The PDK used here is IHP SG13G2 with a modified .lib file: the timing, capacitance and power values were changed, while the .lef, .gds and wire RC files are unchanged. All results below are for the modified .lib, and differ from what the original PDK gives.

[config.mk]
export PLATFORM = ihp-sg13g2
export DESIGN_NAME = lsio_btn_debounce
export DESIGN_NICKNAME = d
export VERILOG_FILES = /design/src/rtl/lsio_btn_debounce.sv
export SDC_FILE = /design/constraint.sdc
export NUM_CORES = 1
export LEC_CHECK = 0
export BUFFER_PORTS_ARGS = -buffer_cell sg13g2_buf_2
export CAP_MARGIN = 25
export CORE_MARGIN = 22
export CORE_UTILIZATION = 30
export DETAILED_ROUTE_END_ITERATION = 10
export GPL_TIMING_DRIVEN = 0
export HOLD_SLACK_MARGIN = 0.08
export LIB_FILES = /design/modified/sg13g2_stdcell_typ_1p20V_25C.lib
export MAX_ROUTING_LAYER = Metal4
export PLACE_DENSITY = 0.57
export SETUP_SLACK_MARGIN = 0.02
export SLEW_MARGIN = 10
export SYNTH_ARGS = -nofsm -noshare
export SYNTH_HDL_FRONTEND = slang
export SYNTH_SLANG_ARGS = --single-unit
[constraint.sdc]
create_clock -name clk_i -period 2.1 [get_ports clk_i]
set_clock_uncertainty 0.15 [all_clocks]
set_input_delay 0.105 -clock clk_i [delete_from_list [all_inputs] [get_ports clk_i]]
set_output_delay 0.105 -clock clk_i [all_outputs]
set_load 0.02 [all_outputs]
[src/rtl/lsio_btn_debounce.sv]
// lsio_btn_debounce: button pin synchroniser, free-running 1 ms tick and
// confirm-for-N-ms debouncer with press/release pulses.  Rev 1.0
`default_nettype none

module lsio_btn_debounce #(
   parameter int CLKS_PER_MS = 50000,
   parameter int DEBOUNCE_MS = 8,
   parameter int SYNC_STAGES = 2,
   parameter int ACTIVE_LOW  = 1
) (
   input  logic       clk_i,
   input  logic       rst_i,
   input  logic       btn_raw_i,
   input  logic       clear_i,
   output logic       one_ms_event_o,
   output logic       btn_o,
   output logic       press_o,
   output logic       release_o,
   output logic [7:0] bounce_cnt_o
);

   localparam int   c_TW       = $clog2(CLKS_PER_MS);
   localparam int   c_MW       = $clog2(DEBOUNCE_MS + 1);
   localparam logic c_INACTIVE = (ACTIVE_LOW != 0) ? 1'b1 : 1'b0;

   typedef enum logic [1:0] {
      REL    = 2'd0,
      CONF_P = 2'd1,
      PRS    = 2'd2,
      CONF_R = 2'd3
   } state_t;

   logic [SYNC_STAGES-1:0] r_sync;
   logic [c_TW-1:0]        r_tick_cnt;
   logic [c_MW-1:0]        r_ms_cnt;
   state_t                 r_state;
   logic                   w_s;
   logic                   w_tick;
   logic                   w_done;
   logic                   w_abort;

   always_ff @(posedge clk_i) begin
      if (rst_i) begin
         r_sync <= {SYNC_STAGES{c_INACTIVE}};
      end else begin
         r_sync <= {r_sync[SYNC_STAGES-2:0], btn_raw_i};
      end
   end

   // s is in pressed-sense: 1 means the button is held.
   assign w_s = r_sync[SYNC_STAGES-1] ^ c_INACTIVE;

   assign w_tick = (r_tick_cnt == c_TW'(CLKS_PER_MS - 1));

   always_ff @(posedge clk_i) begin
      if (rst_i) begin
         r_tick_cnt     <= '0;
         one_ms_event_o <= 1'b0;
      end else begin
         one_ms_event_o <= w_tick;
         if (w_tick) begin
            r_tick_cnt <= '0;
         end else begin
            r_tick_cnt <= r_tick_cnt + c_TW'(1);
         end
      end
   end

   assign w_done  = (r_ms_cnt == c_MW'(DEBOUNCE_MS - 1));
   assign w_abort = ((r_state == CONF_P) && !w_s) || ((r_state == CONF_R) && w_s);

   // A level change in a CONF state takes priority over a coincident tick.
   always_ff @(posedge clk_i) begin
      if (rst_i) begin
         r_state   <= REL;
         r_ms_cnt  <= '0;
         btn_o     <= 1'b0;
         press_o   <= 1'b0;
         release_o <= 1'b0;
      end else begin
         press_o   <= 1'b0;
         release_o <= 1'b0;
         case (r_state)
            REL: begin
               if (w_s) begin
                  r_state  <= CONF_P;
                  r_ms_cnt <= '0;
               end
            end
            CONF_P: begin
               if (!w_s) begin
                  r_state <= REL;
               end else if (w_tick) begin
                  if (w_done) begin
                     r_state  <= PRS;
                     r_ms_cnt <= '0;
                     btn_o    <= 1'b1;
                     press_o  <= 1'b1;
                  end else begin
                     r_ms_cnt <= r_ms_cnt + c_MW'(1);
                  end
               end
            end
            PRS: begin
               if (!w_s) begin
                  r_state  <= CONF_R;
                  r_ms_cnt <= '0;
               end
            end
            CONF_R: begin
               if (w_s) begin
                  r_state <= PRS;
               end else if (w_tick) begin
                  if (w_done) begin
                     r_state   <= REL;
                     r_ms_cnt  <= '0;
                     btn_o     <= 1'b0;
                     release_o <= 1'b1;
                  end else begin
                     r_ms_cnt <= r_ms_cnt + c_MW'(1);
                  end
               end
            end
            default: begin
               r_state  <= REL;
               r_ms_cnt <= '0;
            end
         endcase
      end
   end

   always_ff @(posedge clk_i) begin
      if (rst_i) begin
         bounce_cnt_o <= 8'd0;
      end else if (clear_i) begin
         bounce_cnt_o <= 8'd0;
      end else if (w_abort && (bounce_cnt_o != 8'hFF)) begin
         bounce_cnt_o <= bounce_cnt_o + 8'd1;
      end
   end

endmodule

`default_nettype wire

[ihp-sg13g2_excerpts/config.mk]
# Some lines of ihp-sg13g2/config.mk
# The design's config.mk overrides what is set with ?=.
export DONT_USE_CELLS += \
sg13g2_lgcp_1 \
sg13g2_sighold \
sg13g2_slgcp_1 \
sg13g2_dfrbp_2
export IO_PLACER_V ?= Metal2
export IO_PLACER_H ?= Metal3
export CORE_MARGIN ?= 17.5
export PLACE_DENSITY ?= 0.65
export MIN_ROUTING_LAYER    ?= Metal2
export MAX_ROUTING_LAYER    ?= Metal5
[ihp-sg13g2_excerpts/tech.lef]
# Some lines of ihp-sg13g2/lef/sg13g2_tech.lef
LAYER Metal2
  TYPE ROUTING ;
  DIRECTION VERTICAL ;
  PITCH 0.48 ;
  WIDTH 0.20 ;
END Metal2
LAYER Metal3
  TYPE ROUTING ;
  DIRECTION HORIZONTAL ;
  PITCH 0.42 ;
  WIDTH 0.20 ;
END Metal3
LAYER Metal4
  TYPE ROUTING ;
  DIRECTION VERTICAL ;
  PITCH 0.48 ;
  WIDTH 0.20 ;
END Metal4
LAYER Metal5
  TYPE ROUTING ;
  DIRECTION HORIZONTAL ;
  PITCH 0.42 ;
  WIDTH 0.20 ;
END Metal5
# Some lines of ihp-sg13g2/lef/sg13g2_stdcell.lef
SITE CoreSite
  CLASS CORE ;
  SIZE 0.48 BY 3.78 ;
END CoreSite
[ihp-sg13g2_excerpts/setRC.tcl]
# Some lines of ihp-sg13g2/setRC.tcl
# Resistance in kohm and capacitance in pF, per um of wire. Final timing uses extracted values instead.
set_layer_rc -layer Metal2 -resistance 2.53519E-03 -capacitance 1.69121E-04
set_layer_rc -layer Metal3 -resistance 1.54329E-03 -capacitance 1.82832E-04
set_layer_rc -layer Metal4 -resistance 6.31424E-04 -capacitance 1.66454E-04
set_layer_rc -layer Metal5 -resistance 6.84051E-04 -capacitance 8.57431E-05
set_wire_rc -signal -resistance 2.07259E-03 -capacitance 1.73072E-04
set_wire_rc -clock -resistance 2.48603E-03 -capacitance 1.44812E-04
[ihp-sg13g2_excerpts/modified/cells.lib]
/* Modified .lib (not the original IHP SG13G2 values) */
/* Excerpt of the modified library that the flow read. It holds, for a selection of cell families,
   the type with the most total area after synthesis (run 1). It also covers part of the worst setup
   path after layout (run 1). Delay tables are given for some arcs of that path, cut to the rows and
   columns near its slews and loads. Further tables are examples, with their first few index points
   only. Everything else is left out. */
/* /design/modified/sg13g2_stdcell_typ_1p20V_25C.lib (modified) */
library (sg13g2_stdcell_typ_1p20V_25C) {
  delay_model : table_lookup;
  capacitive_load_unit (1,pf);
  leakage_power_unit : "1pW";
  time_unit : "1ns";
  voltage_unit : "1V";
  nom_voltage : 1.2;
  power_lut_template (POWER_7x7ds1) {
    variable_1 : input_transition_time;
    variable_2 : total_output_net_capacitance;
  }
  lu_table_template (TIMING_DELAY_7x7ds1) {
    variable_1 : input_net_transition;
    variable_2 : total_output_net_capacitance;
  }
  power_lut_template (passive_POWER_7x1ds1) {
    variable_1 : input_transition_time;
  }
  cell (sg13g2_a21oi_1) {
    area : 9.072;
    cell_leakage_power : 288.482;
    pin (Y) {
      direction : "output";
      function : "!((A1*A2)+B1)";
      timing () {
        related_pin : "A1";
        timing_sense : negative_unate;
        timing_type : combinational;
        cell_rise (TIMING_DELAY_7x7ds1) {
          index_1 ("0.0186, 0.0966");
          index_2 ("0.001, 0.0234");
          values ( \
            "0.0431574, 0.164407", \
            "0.066836, 0.194269" \
          );
        }
      }
    }
    pin (A1) {
      direction : "input";
      capacitance : 0.00280295;
      rise_capacitance : 0.00277691;
      fall_capacitance : 0.00282899;
    }
    pin (A2) {
      direction : "input";
      capacitance : 0.00283603;
      rise_capacitance : 0.00287911;
      fall_capacitance : 0.00279294;
    }
    pin (B1) {
      direction : "input";
      capacitance : 0.00267681;
      rise_capacitance : 0.00274238;
      fall_capacitance : 0.00261124;
    }
  }
  cell (sg13g2_and4_1) {
    area : 14.5152;
    cell_leakage_power : 215.711;
    pin (X) {
      direction : "output";
      function : "(A*B*C*D)";
      timing () {
        related_pin : "C";
        timing_sense : positive_unate;
        timing_type : combinational;
        cell_rise (TIMING_DELAY_7x7ds1) {
          index_1 ("0.0186, 0.0966");
          index_2 ("0.001, 0.0234");
          values ( \
            "0.118039, 0.190436", \
            "0.142667, 0.215315" \
          );
        }
      }
    }
    pin (A) {
      direction : "input";
      capacitance : 0.00239347;
      rise_capacitance : 0.00237996;
      fall_capacitance : 0.00240697;
    }
    pin (B) {
      direction : "input";
      capacitance : 0.00252075;
      rise_capacitance : 0.00255556;
      fall_capacitance : 0.00248592;
    }
    pin (C) {
      direction : "input";
      capacitance : 0.0025161;
      rise_capacitance : 0.00256032;
      fall_capacitance : 0.00247188;
    }
    pin (D) {
      direction : "input";
      capacitance : 0.00252414;
      rise_capacitance : 0.00257789;
      fall_capacitance : 0.00247038;
    }
  }
  cell (sg13g2_buf_1) {
    area : 7.2576;
    cell_leakage_power : 241.594;
    pin (X) {
      direction : "output";
      function : "A";
      timing () {
        related_pin : "A";
        timing_sense : positive_unate;
        timing_type : combinational;
        cell_rise (TIMING_DELAY_7x7ds1) {
          index_1 ("0.0186, 0.0966");
          index_2 ("0.0234, 0.039, 0.0648");
          values ( \
            "0.0795673, 0.109635, 0.159265", \
            "0.102967, 0.133084, 0.182636" \
          );
        }
      }
    }
    pin (A) {
      direction : "input";
      capacitance : 0.00185598;
      rise_capacitance : 0.00188004;
      fall_capacitance : 0.00183192;
    }
  }
  cell (sg13g2_dfrbpq_1) {
    area : 48.9888;
    cell_leakage_power : 1357.97;
    pin (Q) {
      direction : "output";
      function : "IQ";
      timing () {
        related_pin : "CLK";
        timing_sense : non_unate;
        timing_type : rising_edge;
        cell_rise (TIMING_DELAY_7x7ds1) {
          index_1 ("0.0186, 0.0966");
          index_2 ("0.001, 0.0234, 0.039");
          values ( \
            "0.0984766, 0.13958, 0.166869", \
            "0.122146, 0.163612, 0.190974" \
          );
        }
      }
    }
    pin (CLK) {
      direction : "input";
      capacitance : 0.00202187;
      rise_capacitance : 0.00216763;
      fall_capacitance : 0.00185181;
      internal_power () {
        rise_power (passive_POWER_7x1ds1) {
          index_1 ("0.0186, 0.0966, 0.174");
          values ( \
            "0.0141399, 0.0136454, 0.0136792" \
          );
        }
      }
    }
    pin (D) {
      direction : "input";
      capacitance : 0.00103632;
      rise_capacitance : 0.00102896;
      fall_capacitance : 0.0010437;
    }
    pin (RESET_B) {
      direction : "input";
      capacitance : 0.00371326;
      rise_capacitance : 0.00372051;
      fall_capacitance : 0.00370722;
    }
    ff (IQ,IQN) {
      clear : "RESET_B'";
      clocked_on : "CLK";
      next_state : "D";
    }
  }
  cell (sg13g2_inv_1) {
    area : 5.4432;
    cell_leakage_power : 129.157;
    pin (Y) {
      direction : "output";
      function : "!(A)";
      timing () {
        related_pin : "A";
        timing_sense : negative_unate;
        timing_type : combinational;
        cell_rise (TIMING_DELAY_7x7ds1) {
          index_1 ("0.0186, 0.0966");
          index_2 ("0.001, 0.0234");
          values ( \
            "0.01748, 0.0721624", \
            "0.0338584, 0.108272" \
          );
        }
      }
    }
    pin (A) {
      direction : "input";
      capacitance : 0.00260938;
      rise_capacitance : 0.00265647;
      fall_capacitance : 0.0025623;
    }
  }
  cell (sg13g2_mux2_1) {
    area : 18.144;
    cell_leakage_power : 492.678;
    pin (X) {
      direction : "output";
      function : "(!S*A0)+(S*A1)";
      timing () {
        related_pin : "A0";
        timing_sense : positive_unate;
        timing_type : combinational;
        cell_rise (TIMING_DELAY_7x7ds1) {
          index_1 ("0.0186, 0.0966");
          index_2 ("0.001, 0.0234");
          values ( \
            "0.0723191, 0.136964", \
            "0.104828, 0.169777" \
          );
        }
      }
    }
    pin (A0) {
      direction : "input";
      capacitance : 0.00280836;
      rise_capacitance : 0.00285124;
      fall_capacitance : 0.00276546;
    }
    pin (A1) {
      direction : "input";
      capacitance : 0.00291346;
      rise_capacitance : 0.00295617;
      fall_capacitance : 0.00287074;
    }
    pin (S) {
      direction : "input";
      capacitance : 0.00510081;
      rise_capacitance : 0.00514756;
      fall_capacitance : 0.00505407;
    }
  }
  cell (sg13g2_nand2_1) {
    area : 7.2576;
    cell_leakage_power : 139.742;
    pin (Y) {
      direction : "output";
      function : "!(A*B)";
    }
    pin (A) {
      direction : "input";
      capacitance : 0.00279935;
      rise_capacitance : 0.00283981;
      fall_capacitance : 0.00275889;
    }
    pin (B) {
      direction : "input";
      capacitance : 0.00288878;
      rise_capacitance : 0.00300315;
      fall_capacitance : 0.00277439;
    }
  }
  cell (sg13g2_nand3_1) {
    area : 9.072;
    pin (Y) {
      direction : "output";
      function : "!(A*B*C)";
      timing () {
        related_pin : "C";
        timing_sense : negative_unate;
        timing_type : combinational;
        cell_fall (TIMING_DELAY_7x7ds1) {
          index_1 ("0.0966, 0.174");
          index_2 ("0.001, 0.0234, 0.039");
          values ( \
            "0.0712879, 0.192436, 0.272784", \
            "0.0859045, 0.215157, 0.296564" \
          );
        }
      }
    }
    pin (A) {
      direction : "input";
      capacitance : 0.00279338;
      rise_capacitance : 0.00282827;
      fall_capacitance : 0.00275849;
    }
    pin (B) {
      direction : "input";
      capacitance : 0.00291921;
      rise_capacitance : 0.00302146;
      fall_capacitance : 0.00281695;
    }
    pin (C) {
      direction : "input";
      capacitance : 0.00288979;
      rise_capacitance : 0.00300724;
      fall_capacitance : 0.00277235;
    }
  }
  cell (sg13g2_nor2_1) {
    area : 7.2576;
    cell_leakage_power : 160.042;
    pin (Y) {
      direction : "output";
      function : "!(A+B)";
      timing () {
        related_pin : "A";
        timing_sense : negative_unate;
        timing_type : combinational;
        cell_fall (TIMING_DELAY_7x7ds1) {
          index_1 ("0.0186, 0.0966");
          index_2 ("0.001, 0.0234, 0.039");
          values ( \
            "0.0203691, 0.0620942, 0.0901182", \
            "0.0416637, 0.0998301, 0.129943" \
          );
        }
      }
      internal_power () {
        related_pin : "B";
        rise_power (POWER_7x7ds1) {
          index_1 ("0.0186, 0.0966");
          index_2 ("0.001, 0.0234, 0.039");
          values ( \
            "0.00221144, 0.00262507, 0.00262755", \
            "0.00212886, 0.0023743, 0.00240947" \
          );
        }
      }
    }
    pin (A) {
      direction : "input";
      capacitance : 0.00203726;
      rise_capacitance : 0.00201816;
      fall_capacitance : 0.00205635;
    }
    pin (B) {
      direction : "input";
      capacitance : 0.00195577;
      rise_capacitance : 0.00200516;
      fall_capacitance : 0.00190638;
    }
  }
  cell (sg13g2_o21ai_1) {
    area : 9.072;
    cell_leakage_power : 219.087;
    pin (Y) {
      direction : "output";
      function : "!((A1+A2)*B1)";
      timing () {
        related_pin : "A1";
        timing_sense : negative_unate;
        timing_type : combinational;
        cell_rise (TIMING_DELAY_7x7ds1) {
          index_1 ("0.0186, 0.0966");
          index_2 ("0.001, 0.0234");
          values ( \
            "0.0588205, 0.196792", \
            "0.0839065, 0.225308" \
          );
        }
      }
    }
    pin (A1) {
      direction : "input";
      capacitance : 0.00289953;
      rise_capacitance : 0.00297919;
      fall_capacitance : 0.00281987;
    }
    pin (A2) {
      direction : "input";
      capacitance : 0.00287292;
      rise_capacitance : 0.00303368;
      fall_capacitance : 0.00271215;
    }
    pin (B1) {
      direction : "input";
      capacitance : 0.00276028;
      rise_capacitance : 0.00283767;
      fall_capacitance : 0.00268289;
    }
  }
  cell (sg13g2_or2_1) {
    area : 9.072;
    cell_leakage_power : 175.789;
    pin (X) {
      direction : "output";
      function : "(A+B)";
      timing () {
        related_pin : "A";
        timing_sense : positive_unate;
        timing_type : combinational;
        cell_fall (TIMING_DELAY_7x7ds1) {
          index_1 ("0.0186, 0.0966, 0.174");
          index_2 ("0.001, 0.0234, 0.039");
          values ( \
            "0.0797463, 0.135343, 0.166327", \
            "0.104996, 0.1613, 0.192311", \
            "0.122632, 0.180383, 0.211633" \
          );
        }
      }
    }
    pin (A) {
      direction : "input";
      capacitance : 0.00219719;
      rise_capacitance : 0.00218878;
      fall_capacitance : 0.00220559;
    }
    pin (B) {
      direction : "input";
      capacitance : 0.00204444;
      rise_capacitance : 0.00209057;
      fall_capacitance : 0.00199829;
    }
  }
  cell (sg13g2_tiehi) {
    area : 7.2576;
    cell_leakage_power : 128.326;
    pin (L_HI) {
      direction : "output";
      function : "1";
    }
  }
  cell (sg13g2_xor2_1) {
    area : 14.5152;
    cell_leakage_power : 349.304;
    pin (X) {
      direction : "output";
      function : "(A^B)";
      timing () {
        related_pin : "A";
        timing_sense : non_unate;
        timing_type : combinational;
        cell_rise (TIMING_DELAY_7x7ds1) {
          index_1 ("0.0186, 0.0966");
          index_2 ("0.001, 0.0234");
          values ( \
            "0.0516791, 0.167787", \
            "0.0768588, 0.196915" \
          );
        }
      }
      internal_power () {
        related_pin : "B";
        rise_power (POWER_7x7ds1) {
          index_1 ("0.0186, 0.0966");
          index_2 ("0.001, 0.0234");
          values ( \
            "0.00972223, 0.00914937", \
            "0.00876879, 0.00869283" \
          );
        }
      }
    }
    pin (A) {
      direction : "input";
      capacitance : 0.00436641;
      rise_capacitance : 0.00441837;
      fall_capacitance : 0.00431443;
    }
    pin (B) {
      direction : "input";
      capacitance : 0.00390306;
      rise_capacitance : 0.00396475;
      fall_capacitance : 0.00384138;
    }
  }
}
The following results are with the modified .lib, not the original.
# Yosys cells after proc, flatten, opt, wreduce, memory -nomap -nowiden
# Index checks and enable logic that the tools add are counted.
# totals
wordCells,71
out_inout_bits,12
in_bits,4
reg_bits,36
# op_classes
bitwise,3
eq_ne,18
n_addsub,3
reduce_logical,13
mux,25
# op_table
op,n
2-to-1 mux 4 bit,6
"adder 16 x 1 -> 16 bit, second input constant",1
"== test 16 bit, second input constant",1
2-to-1 mux 2 bit,8
"!= test 2 bit, second input constant",8
case mux 4 bit (4 select lines),1
"!= test 3 bit, second input constant",4
"adder 8 x 1 -> 8 bit, second input constant",1
2-to-1 mux 1 bit,8
"!= test 8 bit, second input constant",1
case mux 2 bit (4 select lines),1
AND reduction 7 bit,1
AND reduction 6 bit,1
OR reduction 3 bit,2
"adder 4 x 1 -> 4 bit, second input constant",1
"== test 2 bit, second input constant",2
"== test 4 x 3 -> 1 bit, second input constant",1
AND reduction 4 bit,1
OR reduction 2 bit,2
logical AND 1 bit,3
NOT 1 bit,3
"== test 2 x 1 -> 1 bit, second input constant",1
zero test 2 bit,1
case mux 1 bit (2 select lines),1
other kinds (2),2

# Depth between registers and ports, before layout
# Gate-level depths: netlist (run 1).
# logic_depth
ltp_word,5
depth_mapped,6
depth_no_buf,5

# Worst setup path before layout (run 1)
# OpenSTA, ideal clock, no wires.
# synth_timing
path_kind,register to register
from,register bounce_cnt_o[3]
to,register bounce_cnt_o[4]
required_time_ns,1.877
path_buffers,0
arrival_ns,0.756
path_stages_with_launch,6
period_less_slack_ns,0.979
setup_ns,0.073
setup_slack_ns,1.121
path_cell_list,dfrbpq_1 -> and4_1 -> a221oi_1 -> nand4_1 -> xor2_1 -> nor2_2
# synth_between
elab_chain_len,2
word_cells_on_any_way,3
classes_between,1 x add/sub; 1 x eq/ne; 1 x reduce/logical
# synth_rtl
element,line,rtl
"start, declared",19,output logic [7:0] bounce_cnt_o
"start signal, assigned",138,bounce_cnt_o <= bounce_cnt_o + 8'd1;
branches (longest 2 deep; another with adder 8 x 1 -> 8 bit),-,
# Parallel ways; which one is timed is not known.
# A chain may end at the register's enable or synchronous reset.

# Worst setup path in the final report (run 1)
# layout_timing
from,register r_tick_cnt[2]
to,register r_tick_cnt[1]
# layout_between
elab_chain_len,2
# layout_rtl
element,line,rtl
"start, declared",34,logic [c_TW-1:0] r_tick_cnt;
"start signal, assigned",64,r_tick_cnt <= r_tick_cnt + c_TW'(1);
== test 16 bit,53,assign w_tick = (r_tick_cnt == c_TW'(CLKS_PER_MS - 1));
OR reduction 2 bit (no line),-,
# No other way between the ends.

# Use of the excerpt's cells after synthesis (run 1)
# synth_cell_usage
cell,n,total_area_um2
dfrbpq_1,36,1763.6
nor2_1,30,217.7
xor2_1,14,203.2
nand2_1,14,101.6
nand3_1,10,90.7
and4_1,4,58.1
mux2_1,3,54.4
or2_1,6,54.4
a21oi_1,5,45.4
inv_1,7,38.1
buf_1,3,21.8
o21ai_1,2,18.1
tiehi,1,7.3
types not in the excerpt (16),51,575.2
all cells,186,3249.6

# Worst setup path after layout (run 1), arc by arc
# Loads are pin plus wire capacitance. Wire resistance can move a delay away from a plain table lookup.
# layout_path_start
path_kind,register to register
launch_clock_arrival_ns,0.1408
# layout_arcs
cell,arc,edge_in_out,wire_delay_in_ns,input_transition_ns,load_cap_pF,arc_delay_ns,out_arrival_ns
dfrbpq_1,CLK -> Q,rise -> rise,0.0000,0.0250,0.0172,0.1301,0.2709
and4_1,C -> X,rise -> rise,0.0002,0.0490,0.0232,0.1992,0.4702
nand3_1,C -> Y,rise -> fall,0.0003,0.0985,0.0166,0.1562,0.6267
or2_1,A -> X,fall -> fall,0.0002,0.1355,0.0098,0.1363,0.7633
nand2b_1,B -> Y,fall -> rise,0.0001,0.0429,0.0191,0.0777,0.8411
buf_2,A -> X,rise -> rise,0.0002,0.0790,0.0120,0.0704,0.9117
buf_1,A -> X,rise -> rise,0.0001,0.0257,0.0287,0.0916,1.0034
nor2_1,A -> Y,rise -> fall,0.0006,0.0847,0.0029,0.0431,1.0472
# layout_path_end
arrival_ns,1.0472
required_time_ns,2.0192
setup_slack_ns,0.9720

The following results are with the modified .lib, not the original.
==> results by stage, run 1 <==
Status:
- The flow ran to the end, and the final reports show no timing, DRC or antenna violations.

Clocking:
- The clock reaches the later pin of the worst-skew pair after 140 ps.
- The TritonCTS clock tree is done.
- The total clock buffers created by CTS is 9.
- In this run the post-CTS setup repair buffer count came out at 0.
- The buffer cell driving the clock tree root is sg13g2_buf_4.
- No sink is reached through more buffers than the 2 on the longest clock path.
- The number of H-tree levels is 3.
- The clock slew seen by the registers of the worst setup and hold paths is 20 ps.
- The quantity of gates resized following cts is 0.
- The clock net sink count is 36.
- The cts-stage hold buffer count is 13.

Power and ir drop:
- Summed over all cells, the static leakage comes to 930.8 nW.
- The areal power density over the cells is 440.1 nW/um2.
- Across the VDD grid, the largest voltage drop is 2.155 mV.
- The overall power after layout is 1.777 mW.

GRT:
- The number of antenna violations at the first check in global routing is 0.
- The total overflow left after global routing is 0.
- The maximum number of pins on one net before global-route repair is 9.
- The combined global-route utilization of all metal layers is 4.879%.
- The via count of the first global-routing pass is 1533.
- The global-route wire length before repair is 8488 um.

Synthesis:
- For this run, the number of Yosys warnings is 1.
- By area, the combinational part of the netlist is dominated by simple AND/OR/NAND/NOR gates.
- The cell type with the largest total area after synthesis is sg13g2_dfrbpq_1.
- Dividing the synthesized area by the synthesized cell count gives 17.47 um2.
- Synthesis inferred 36 register bits.
- Of the post-synthesis cell area, the part taken by muxes is 1.675%.
- The fraction of the mapped netlist area in compound gates is 3.183%.
- In the post-synthesis netlist, the cell with the most instances is sg13g2_dfrbpq_1.
- Sorting the synthesized cells by area gives the leading types as sg13g2_dfrbpq_1 54%, sg13g2_nor2_1 6.7%, sg13g2_xor2_1 6.3%, sg13g2_nand2_1 3.1%, sg13g2_xnor2_1 3.1%.
- The number of unique standard cell types used by synthesis is 29.
- Counting every instance in the synthesized netlist gives 186.
- The most used flip-flop cell after synthesis is sg13g2_dfrbpq_1.
- The mapped netlist covers 3250 um2.
- Summing the areas of all and, or, nand and nor instances in the mapped netlist gives 28.87% of the synthesized area.
- Of the post-synthesis cell area, the dominant cell type holds 54.27%.
- The xor/xnor cell area share of the yosys netlist is 9.380%.
- The fraction of the yosys area taken by sequential cells is 54.27%.
- Sorting the synthesized cells by how often they occur yields 36 x sg13g2_dfrbpq_1, 30 x sg13g2_nor2_1, 14 x sg13g2_nand2_1, 14 x sg13g2_xor2_1, 10 x sg13g2_nand3_1.

STA:
- Setup violations remaining at the end of the flow were counted as 0.
- The number of max-fanout violations in the final report came to 0.
- The final-report hold violation count came to 0.
- The post-route clock period utilization is 53.72%.
- The measured slew at the worst slew-check pin is 381.7 ps.
- Static timing analysis puts the maximum clock frequency at 0.8865 GHz.
- Setup repair after global routing left no endpoint under its margin.
- The worst slew margin relative to its limit is 84.78%.
- Hold timing on the final database bottoms out at a slack of 75.91 ps.
- The time the final worst path needs with I/O delays and setup is 1128 ps.
- The max-slew violation total from the final report is 0.
- The final-layout setup total negative slack is 0 ps.

Layout:
- The number of nets in the final layout is 267.
- After routing the design area is 4039 um2.
- The fraction of final layout cells sized beyond drive strength 1 is 12.83%.
- The post-route non-filler standard cell count is 265.
- The filler cells instantiated in the layout total 689.
- The count of antenna diodes in the layout is 0.
- The area growth from synthesis to final layout is 24.29%.

Hold path:
- The worst hold-check path type is reg -> reg.
- The startpoint identified for the worst hold timing path is r_tick_cnt[7].

Worst setup path:
- The endpoint kind of the worst setup timing path is a register.
- The startpoint of the lowest-slack register-to-register path is r_tick_cnt[2].
- The number of cells on the worst reg-to-reg path is 7.
- On the worst path, the slowest cell contributes a delay of 200 ps.
- The most critical setup path has its startpoint at r_tick_cnt[2].
- In this run the number of cells on the critical path is 7.
- The top fanout value on the critical path is 8.
- The capturing point of the worst reg2reg path is r_tick_cnt[1].
- The critical path ends at r_tick_cnt[1].
- The arrival time of the worst setup path is 1050 ps.
- Together, buffers and inverters on the worst path number 2.
- For this design, the slowest cell found on the critical path is sg13g2_and4_1.
- STA classifies the critical path startpoint as a register.
- The critical path data required time is 2020 ps.
- Among cell families on the critical path, the largest total delay comes from simple AND/OR/NAND/NOR gates.
- The worst-case register-to-register setup slack is 970 ps.
- Walking the worst path, the cells encountered are and4_1, nand3_1, or2_1, nand2b_1, buf_2, buf_1, nor2_1.
- The critical path start-end classification is reg -> reg.

Placed design:
- Detailed placement finished with a half-perimeter wire length of 3598 um.
- The cell count after placement is 239.
- The instance area after placement is 3660 um2.
- During placement, the flow inserted port buffers numbering 14.
- At the end of routability-driven placement, the weighted congestion stood at 0.5769.

Floorplanning:
- The die is 148.1 um wide.
- The die covers 21930 um2.
- In this run the core area contains 27 standard-cell rows.
- The height of the die is 148.1 um.
- The I/O pin total is 16.
- The effective utilization at floorplan is 30.71%.
- The standard cell core area is 10580 um2.
- The number of well-tap cells placed is 0.

Routing:
- Wires add up to 5003 um.
- The number of detailed-route iterations in the first pass is 4.
- The first routing iteration left 60 violations.
- The count of nets left with antenna violations once routing finished came out at 0.
- Using the TritonRoute via totals, the vias-per-cell ratio works out to 5.177.
- Detailed routing inserted a total of 1372 vias.
- After detailed routing, the average wire length per cell comes to 18.88 um.
- The DRC violation count after routing is 0.

Job:
- The number of max-cap violations is 0.
-- kinds of logic (layout without fill, tap and decap cells) --
logic type      after synthesis  after routing
other cells                   1             36
compound gates               10             10
mux                           3              3
buf+inv                      12             56
flops                        36             36
simple gates                103            103
xor+xnor                     21             21
-- metrics by stage --
| step | utilization (%) | setup slack, ps |
|---|---|---|
| floorplan | - | 1121 |
| global placement | 34.31 | 1013 |
| detailed placement | 34.59 | 966.4 |
| CTS | 38.17 | 956.8 |
| global route | 38.17 | 874.4 |
| finish | 38.17 | 972.0 |
-- flip-flops by register name, indices dropped and copies added, names as in the netlist --
signal	count
r_sync	2
btn_o	1
bounce_cnt_o	8
r_tick_cnt	16
r_ms_cnt	4
r_state	2
press_o	1
release_o	1
one_ms_event_o	1
-- layer usage --
| metal | share of wire (%) | up-vias | routed length [um] | track usage (%) |
|---|---|---|---|---|
| Metal1 | - | 772 | - | - |
| Metal2 | 55 | 590 | 2732 | 8.921 |
| Metal3 | 45 | 10 | 2237 | 5.512 |
| Metal4 | 0.66 | 0 | 33 | 0 |
| Metal5 | 0 | - | 0 | - |
-- cell usage in the layout, fill, tap and decap left out, drive strengths merged, types with 5 or more instances in the layout --
cell type / n
dfrbpq: 36
tiehi: 36
buf: 36
nor2: 32
xor2: 14
nand2: 14
dlygate4sd3: 13
nand3: 10
nand4: 9
inv: 7
xnor2: 7
or2: 7
nor3: 7
a21oi: 5
-- where the power goes --
group / internal [mW] / switching, mW
Clock: 0.383 / 0.136
Sequential: 1.20 / 0.00495
Combinational: 0.0340 / 0.0198
-- cell type report --
| cell class | count | area (um2) | area share [%] |
|---|---|---|---|
| timing repair buffer | 31 | 368.3 | 9.120 |
| tie | 36 | 261.3 | 6.469 |
| multi-input combinational | 137 | 1401 | 34.68 |
| clock buffer | 13 | 166.9 | 4.133 |
| buffer | 5 | 39.92 | 0.9883 |
| sequential | 36 | 1764 | 43.67 |
| inverter | 7 | 38.10 | 0.9434 |
-- worst reg2reg max path, delay by kind of cell, from the launching register on --
family,cells,stage delay (ps)
flops,1,130
buf+inv,2,160
simple gates,5,620
-- how the worst min path moves through the flow --
stage          slack, ps  cells after the start               to
6_report              80                      2    r_tick_cnt[7]
5_1_grt               90                      2  bounce_cnt_o[6]
4_1_cts               80                      2  bounce_cnt_o[6]
3_5_place_dp          30                      1        r_sync[1]
3_3_place_gp          30                      1        r_sync[1]
2_1_floorplan         20                      1    r_tick_cnt[0]
(Power assumes the default switching activity.)
==> run 2: changes to the inputs <==
--- a/config.mk
+++ b/config.mk
@@ -5,6 +5,7 @@
 export SDC_FILE = /design/constraint.sdc
 export NUM_CORES = 1
 export LEC_CHECK = 0
+export ABC_AREA = 1
 export BUFFER_PORTS_ARGS = -buffer_cell sg13g2_buf_2
 export CAP_MARGIN = 25
 export CORE_MARGIN = 22
@@ -14,7 +15,7 @@
 export HOLD_SLACK_MARGIN = 0.08
 export LIB_FILES = /design/modified/sg13g2_stdcell_typ_1p20V_25C.lib
 export MAX_ROUTING_LAYER = Metal4
-export PLACE_DENSITY = 0.57
+export PLACE_DENSITY = 0.59
 export SETUP_SLACK_MARGIN = 0.02
 export SLEW_MARGIN = 10
 export SYNTH_ARGS = -nofsm -noshare
==> constraint.sdc (replaced) <==
create_clock -name clk_i -period 0.9 [get_ports clk_i]
set_clock_uncertainty 0.15 [all_clocks]
set_input_delay 0.045 -clock clk_i [delete_from_list [all_inputs] [get_ports clk_i]]
set_output_delay 0.045 -clock clk_i [all_outputs]
set_load 0.02 [all_outputs]
The following results are with the modified .lib, not the original.
==> run 2 against run 1 <==
  * The flow now finishes with violations (setup timing)
  * Register-to-register slack got worse by 1200 ps
  * Die area fell by 4.8%
  * Critical endpoint is now r_tick_cnt[14]
  * Highest routed layer unchanged
  * Combinational power increased to 2.8 times the previous value
  * Design area increased by 17%
  * Maximum frequency increased by 2.6%
  * Via count increased by 16%
  * Routed wire length grew 13%
  * Critical path depth rose by 5
==> results by stage, run 2 <==
Clocking:
- The TritonCTS clock tree is done.
- The total clock buffers created by CTS is 9.
- The number of H-tree levels is 3.
- Counting along the longest clock path gives a buffer depth of 2.
- The clock slew seen by the registers of the worst setup and hold paths is 30 ps.
- The tree built by TritonCTS fans out to 36 sinks.
- The clock insertion delay at the later pin of the skew report is 150 ps.
- Clock tree synthesis selected as its root buffer the cell sg13g2_buf_4.

Routing:
- The DRC violation count after routing is 0.
- The first TritonRoute pass finished after 4 iterations.
- The detailed-route wire length per cell is 16.86 um.
- After the first detailed-routing iteration, the DRC count stood at 47.
- In this run the top signal layer used is Metal4.
- The routed via count divided by cell count is 4.772.
- In the final routing, the length of wire on Metal2 measures 3276 um.
- The via count is 1594.
- Wire segments on Metal4 add up to 86 um in the final route.
- Once detail routing completed, the nets flagged for antenna violations numbered 0.
- After detailed routing, the Metal3 layer carries 2267 um of wire.
- The total wire length is 5630 um.

Synthesis:
- The commonest cells after synthesis are 49 x sg13g2_nor2_1, 36 x sg13g2_dfrbpq_1, 36 x sg13g2_inv_1.
- The fraction of the yosys area taken by sequential cells is 58.20%.
- The register bit total from synthesis is 36.
- The post-synthesis instance area is 3030 um2.
- For this run, the number of Yosys warnings is 1.
- The top cell type's share of synthesized area is 58.20%.
- The number of unique standard cell types used by synthesis is 18.
- The largest total area in the synthesized netlist belongs to sg13g2_dfrbpq_1.
- In the synthesized netlist the dominant register cell turns out to be sg13g2_dfrbpq_1.
- Ranked by total cell area, the synthesized netlist is headed by sg13g2_dfrbpq_1 58%, sg13g2_nor2_1 12%, sg13g2_nor3_1 7.5%, sg13g2_inv_1 6.5%, sg13g2_nand2_1 2.6%.
- In the synthesized netlist, the number of instances is 197.
- The most common cell in the synthesized netlist is sg13g2_nor2_1.
- The mean instance size in the synthesized netlist is 15.38 um2.

Layout:
- The number of nets in the final layout is 333.
- The sequential cell area is 1771 um2.
- Leaving out fill and tap cells, the most frequent cells in the layout are 36 x sg13g2_tiehi, 33 x sg13g2_dlygate4sd3_1, 32 x sg13g2_buf_2, 32 x sg13g2_dfrbpq_1, 31 x sg13g2_nor2_1.
- The fraction of final layout cells sized beyond drive strength 1 is 32.63%.
- The number of flip-flops under the largest register name is 16.
- The register name with the most flops is r_tick_cnt.
- The count of filler cells inserted in the layout is 605.
- The number of antenna diodes in the final layout is 0.
- The multi-input combinational cell area is 1268 um2.
- In the final layout, the registers with the most flip-flops are r_tick_cnt (16), bounce_cnt_o (8), r_ms_cnt (4).
- The most frequent standard cell in the layout excluding fill and tap cells is sg13g2_tiehi.
- The area growth from synthesis to final layout is 56.35%.
- At the end of the flow the core is filled with cells to 48.05%.

GRT:
- The via count of the first global-routing pass is 1639.
- The first global-routing pass estimated 9302 um of wire.
- Global routing consumed, over all layers together, 5.430% of the routing resources.
- The global-route congestion overflow total is 0.
- The number of antenna violations at the first check in global routing is 0.
- The maximum number of pins on one net before global-route repair is 9.

Power and ir drop:
- Dividing total power by cell area gives a power density of 897.5 nW/um2.
- In this run, the clock network consumes 30.8% of the power.
- The leakage power figure is 759.9 nW.
- The switching component of the power is 0.3951 mW.
- The part of the power in combinational logic is 3.5%.
- The internal power of the cells totals 3.856 mW.
- The peak supply drop is 6.153 mV.
- Overall power consumption after layout is estimated at 4.252 mW.
- The proportion of power drawn by flip-flops and latches is 65.7%.
- In this run switching power makes up 9.292% of total power.

Floorplanning:
- The number of placement rows is 26.
- The height of the die is 144.5 um.
- The standard cell core area is 9859 um2.
- The I/O pin total is 16.
- The floorplan die width is 144.5 um.
- The die footprint is 20880 um2.
- The effective utilization at floorplan is 30.73%.
- For this floorplan the total number of well-tap instances is 0.

Status:
- The flow ran to the end, but the final reports show violations.
- The final reports fail on setup timing.

STA:
- For the final routed database, the setup TNS stands at -1442 ps.
- The slack of the critical path is -199.0 ps.
- The final-report hold violation count is 0.
- Setup repair after global routing could not meet its margin everywhere.
- The measured slew at the worst slew-check pin is 143.6 ps.
- Headroom to the max-slew limit came out at 94.27%.
- Derived from the worst setup path, the maximum achievable clock frequency is 0.9099 GHz.
- Dividing the final minimum period by the clock period gives 122.1%.
- The number of max-fanout violations in the final report is 0.
- The max-slew violation total from the final report is 0.
- For the finished layout, the period the worst path requires is 1099 ps.
- Hold is met by 74.33 ps.
- The number of failing setup endpoints in the final timing report is 24.

Worst setup path:
- The worst-case register-to-register setup slack is -200 ps.
- The critical path launch point type is a register.
- The startpoint of the lowest-slack register-to-register path is r_tick_cnt[2].
- The critical path start-end classification is reg -> reg.
- The critical path data required time is 820 ps.
- The endpoint kind of the worst setup timing path is a register.
- The arrival time of the worst setup path is 1020 ps.
- The critical path launch point is r_tick_cnt[2].
- The top fanout value on the critical path is 4.

Placed design:
- At the end of routability-driven placement, the weighted congestion stood at 0.5972.
- The detailed placer's ending HPWL is 3356 um.
- Port buffering added 15 buffers.

Hold path:
- The worst hold path startpoint is bounce_cnt_o[4].
- The worst hold-check path type is reg -> reg.

Job:
- Max-cap violations in this run came to 0.
==> run 2: changes by cell type after synthesis, sizes merged, moves of 4 or more <==
cell / delta
inv: +29
nor3: +22
nor2: +17
xor2: -14
nand4: -7
or2: -7
xnor2: -7
nand3: -6
o21ai: +5
and4: -4
nand2b: -4
==> run 2: path summary, 6_finish.rpt <==
| kind | end | cells after the start |
|---|---|---|
| hold reg to reg | bounce_cnt_o[4] | 2 |
| setup / recovery | r_tick_cnt[14] | 12 |
| setup reg to reg | r_tick_cnt[14] | 12 |
| hold / removal | bounce_cnt_o[4] | 2 |
==> run 2: cell type report <==
| class | instances | area share (%) |
|---|---|---|
| plain buffers | 2 | 0.6894 |
| clock buffers | 16 | 3.983 |
| inverters | 36 | 4.634 |
| multi-input cells | 122 | 26.77 |
| flip-flops and latches | 36 | 37.38 |
| tie cells | 36 | 5.515 |
| repair buffers | 86 | 21.03 |
==> run 2: logic make-up after synthesis <==
kind of cell / count (synthesis) / share of synthesized area (%)
simple gates: 109 / 30.66
buf+inv: 38 / 6.946
flops: 36 / 58.20
compound gates: 13 / 3.951
other cells: 1 / 0.2395
==> run 2: per-layer routing <==
layer   up-vias  GRT usage [%]
Metal4        0              0
Metal1      892              -
Metal3       22          5.991
Metal5        -              -
Metal2      680          10.11
==> run 2: power groups by stage <==
stage / registers, mW / logic (mW) / clock network [mW]
finish: 2.79 / 0.148 / 1.31
global route: 2.79 / 0.163 / 1.39
CTS: 2.79 / 0.137 / 1.33
detailed placement: 2.81 / 0.0614 / 0
global placement: 2.81 / 0.0573 / 0
floorplan: 2.81 / 0.0391 / 0
==> run 2: per-stage QoR <==
step	std cells	worst slack (ps)	cell area (um2)
after floorplan	232	-123.5	3320
after global placement	247	-297.3	3456
after detailed placement	249	-309.2	3471
after CTS	337	-273.9	4645
after global routing	334	-291.4	4737
final	334	-199.0	4737
==> run 2: what timing repair did <==
action	in CTS	in global routing
setup buffers	49	12
setup endpoints to repair	29	32
cloned	0	0
resized for setup	37	33
hold endpoints to repair	36	1
hold buffers	32	1
pin swaps	24	26
==> run 2: worst max-delay path, stage by stage, from the launching register on <==
cell,delay (ps)
sg13g2_dfrbpq_1,110
sg13g2_inv_1,30
sg13g2_nor3_2,100
sg13g2_nand3_1,90
sg13g2_nor3_2,80
sg13g2_nand3_1,60
sg13g2_buf_2,60
sg13g2_nor3_2,60
sg13g2_nand3_1,80
sg13g2_buf_2,70
sg13g2_nor2_2,40
sg13g2_buf_1,50
sg13g2_nor3_2,30
==> run 3: changes to the inputs <==
--- a/config.mk
+++ b/config.mk
@@ -6,7 +6,7 @@
 export NUM_CORES = 1
 export LEC_CHECK = 0
 export ABC_AREA = 1
-export BUFFER_PORTS_ARGS = -buffer_cell sg13g2_buf_2
+export BUFFER_PORTS_ARGS = -buffer_cell sg13g2_buf_1
 export CAP_MARGIN = 25
 export CORE_MARGIN = 22
 export CORE_UTILIZATION = 30
The following results are with the modified .lib, not the original.
==> run 3 against run 2 <==
  * The flow still finishes with violations (setup timing)
  * Critical path type unchanged
  * Register-to-register slack better by 20 ps
  * Largest power group unchanged
  * Sequential power about the same
  * Critical endpoint is now r_tick_cnt[15]
  * Highest routed layer unchanged
  * Utilization down 0.24 points
==> results by stage, run 3 (synthesis results as in run 2) <==
Status:
- The run finished, with violations left.
- The checks that failed: setup timing.

Floorplanning:
- The number of placement rows is 26.
- The number of well-tap cells placed is 0.
- 16 I/O pins were placed.
- The standard cell core area is 9859 um2.
- The effective utilization at floorplan is 30.73%.
- The floorplan die width is 144.5 um.
- The die footprint is 20880 um2.
- The height of the die is 144.5 um.

Routing:
- For this block, the via count after detailed routing is 1533.
- The initial detailed-routing violation count is 77.
- After detailed routing, the number of remaining DRC violations is 0.
- The first TritonRoute pass finished after 4 iterations.
- The total wire length is 5564 um.
- Dividing the detail-routed wire length by the instance count gives 16.81 um.
- Using the TritonRoute via totals, the vias-per-cell ratio works out to 4.631.
- The remaining antenna violation count is 0.

STA:
- Setup repair after global routing could not meet its margin everywhere.
- The number of failing setup endpoints in the final timing report is 28.
- The max-slew violation total from the final report is 0.
- The fmax is 0.9263 GHz.
- The worst slew margin relative to its limit is 94.42%.
- At the pin with the least slew margin, the transition time is 140.0 ps.
- The final-report hold violation count came to 0.
- The post-route clock period utilization is 120.0%.
- The number of max-fanout violations in the final report is 0.
- For the finished layout, the period the worst path requires is 1080 ps.
- In the post-route analysis, the smallest setup slack over all paths is -179.6 ps.
- Hold is met by 80.86 ps.

Worst setup path:
- Of all nets on the critical path, the largest fanout is 3.
- The startpoint of the lowest-slack register-to-register path is r_tick_cnt[0].
- By startpoint and endpoint, the worst setup path is classified as reg -> reg.
- The worst setup path is captured at a register.
- The worst-case register-to-register setup slack is -180 ps.
- The number of cells on the worst reg-to-reg path is 9.
- The worst setup path is launched from a register.
- For the worst setup path, the data required time is 820 ps.
- The arrival time of the worst setup path is 1000 ps.
- The capturing point of the worst reg2reg path is r_tick_cnt[15].

Power and ir drop:
- The overall power after layout is 4.247 mW.
- For this design the static power due to leakage is 751.6 nW.
- VDD sags by at most 7.287 mV.
- Power spread over the standard cell area amounts to 900.9 nW/um2.

GRT:
- In the global route stage, Metal2 resource usage came out at 9.609%.
- The global-route congestion overflow total is 0.
- The layer with the highest usage is Metal2.
- The via count of the first global-routing pass is 1634.
- The global-route wire length before repair is 9129 um.
- The number of antenna violations at the first check in global routing is 0.
- Global routing consumed, on the Metal3 layer, 6.041% of the routing resources.
- For this run, global-route usage on Metal4 was measured as 0.1319%.
- Entering global routing, the biggest net connects 9 pins.
- The combined global-route utilization of all metal layers is 5.338%.

Clocking:
- The clock net sink count is 36.
- TritonCTS built the clock tree.
- The clock insertion delay at the later pin of the skew report is 140 ps.
- The clock slew seen by the registers of the worst setup and hold paths is 30 ps.
- In this run, CTS created clock tree buffers numbering 9.
- The maximum buffer depth of the clock tree is 2.
- The H-tree generated during clock tree synthesis spans 3 levels.
- The root buffer cell chosen for the clock tree is sg13g2_buf_4.

Layout:
- The largest registers in the layout are r_tick_cnt (16), bounce_cnt_o (8), r_ms_cnt (4).
- The post-route non-filler standard cell count is 331.
- Across the whole layout, storage elements account for 1769 um2.
- The most frequent standard cell in the layout excluding fill and tap cells is sg13g2_buf_1.
- The number of flip-flops under the largest register name is 16.
- The final non-filler cell area is 4714 um2.
- The number of nets in the final layout is 330.
- Counting flops per register, the top entry is r_tick_cnt.
- The count of antenna diodes in the layout is 0.
- The multi-input combinational cell area is 1252 um2.
- The post-route core utilization is 47.81%.
- The library cells used most frequently in the layout, excluding fill and tap cells, are 43 x sg13g2_buf_1, 36 x sg13g2_tiehi, 35 x sg13g2_nor2_1, 35 x sg13g2_dlygate4sd3_1, 33 x sg13g2_dfrbpq_1.
- From synthesis to final layout, the design area changed by 55.57%.
- The count of filler cells inserted in the layout is 625.
- In the final layout, the share of cells above drive strength 1 is 24.17%.

Placed design:
- Detailed placement finished with a half-perimeter wire length of 3316 um.
- The placed instances occupy a cell area of 3444 um2.
- The placer congestion estimate is 0.5978.
- The cell count after placement is 249.
- The count of input and output buffers is 15.

Hold path:
- The worst-case hold path end point is r_state[1].
- The min-delay analysis places its worst path in the category reg -> reg.
- The number of cells traversed by the worst hold path is 2.
- The startpoint identified for the worst hold timing path is r_sync[1].

Job:
- Across the run, the number of max-cap violations was 0.
[run 3: cell type report]
| cell class | instances | share of cell area (%) |
|---|---|---|
| Sequential cell | 36 | 37.53 |
| Multi-Input combinational cell | 122 | 26.56 |
| Timing Repair Buffer | 83 | 21.02 |
| Tie cell | 36 | 5.543 |
| Inverter | 36 | 4.657 |
| Clock buffer | 16 | 4.003 |
| Buffer | 2 | 0.6928 |
[run 3: how the worst max path moves through the flow]
stage | start | end | slack (ps) | cells after the start
global route | r_tick_cnt[0] | r_tick_cnt[14] | -270 | 10
detailed placement | r_tick_cnt[0] | r_tick_cnt[15] | -300 | 10
CTS | r_tick_cnt[0] | r_tick_cnt[15] | -250 | 10
floorplan | r_tick_cnt[1] | r_tick_cnt[15] | -120 | 10
finish | r_tick_cnt[0] | r_tick_cnt[15] | -180 | 9
global placement | r_tick_cnt[0] | r_tick_cnt[15] | -290 | 10
[run 3: critical path, stage by stage (launching register included)]
cell and delay [ps]:
sg13g2_dfrbpq_2 110, sg13g2_nand2_2 50, sg13g2_nor3_2 70, sg13g2_nand3_1 80, sg13g2_nor3_2 80, sg13g2_nand3_1 110
sg13g2_nor3_2 80, sg13g2_nand3_1 100, sg13g2_nor3_1 110, sg13g2_nor3_2 50
[run 3: routing by layer]
layer,up-vias,part of all wire (%),routed length (um)
Metal5,-,0,0
Metal4,0,3.0,169
Metal3,28,39,2183
Metal2,622,58,3212
Metal1,883,-,-
[run 3: metrics by stage]
stage	TNS [ps]	setup WS [ps]
after floorplan	-421.4	-123.5
after global routing	-4251	-270.5
after detailed placement	-3471	-299.0
after CTS	-2788	-253.4
final	-2176	-179.6
after global placement	-2961	-294.9
[run 3: timing repair]
action | 4_1_cts | 5_1_grt
setup buffers | 47 | 9
resized for setup | 35 | 26
endpoints found under the hold margin | 36 | 0
hold buffers | 35 | 0
setup endpoints to repair | 29 | 32
pin swaps | 19 | 20
[run 3: power by group]
part | internal (mW) | total, mW | switching [mW]
registers | 2.79 | 2.79 | 0.00453
logic | 0.103 | 0.153 | 0.0502
clock network | 0.968 | 1.30 | 0.332
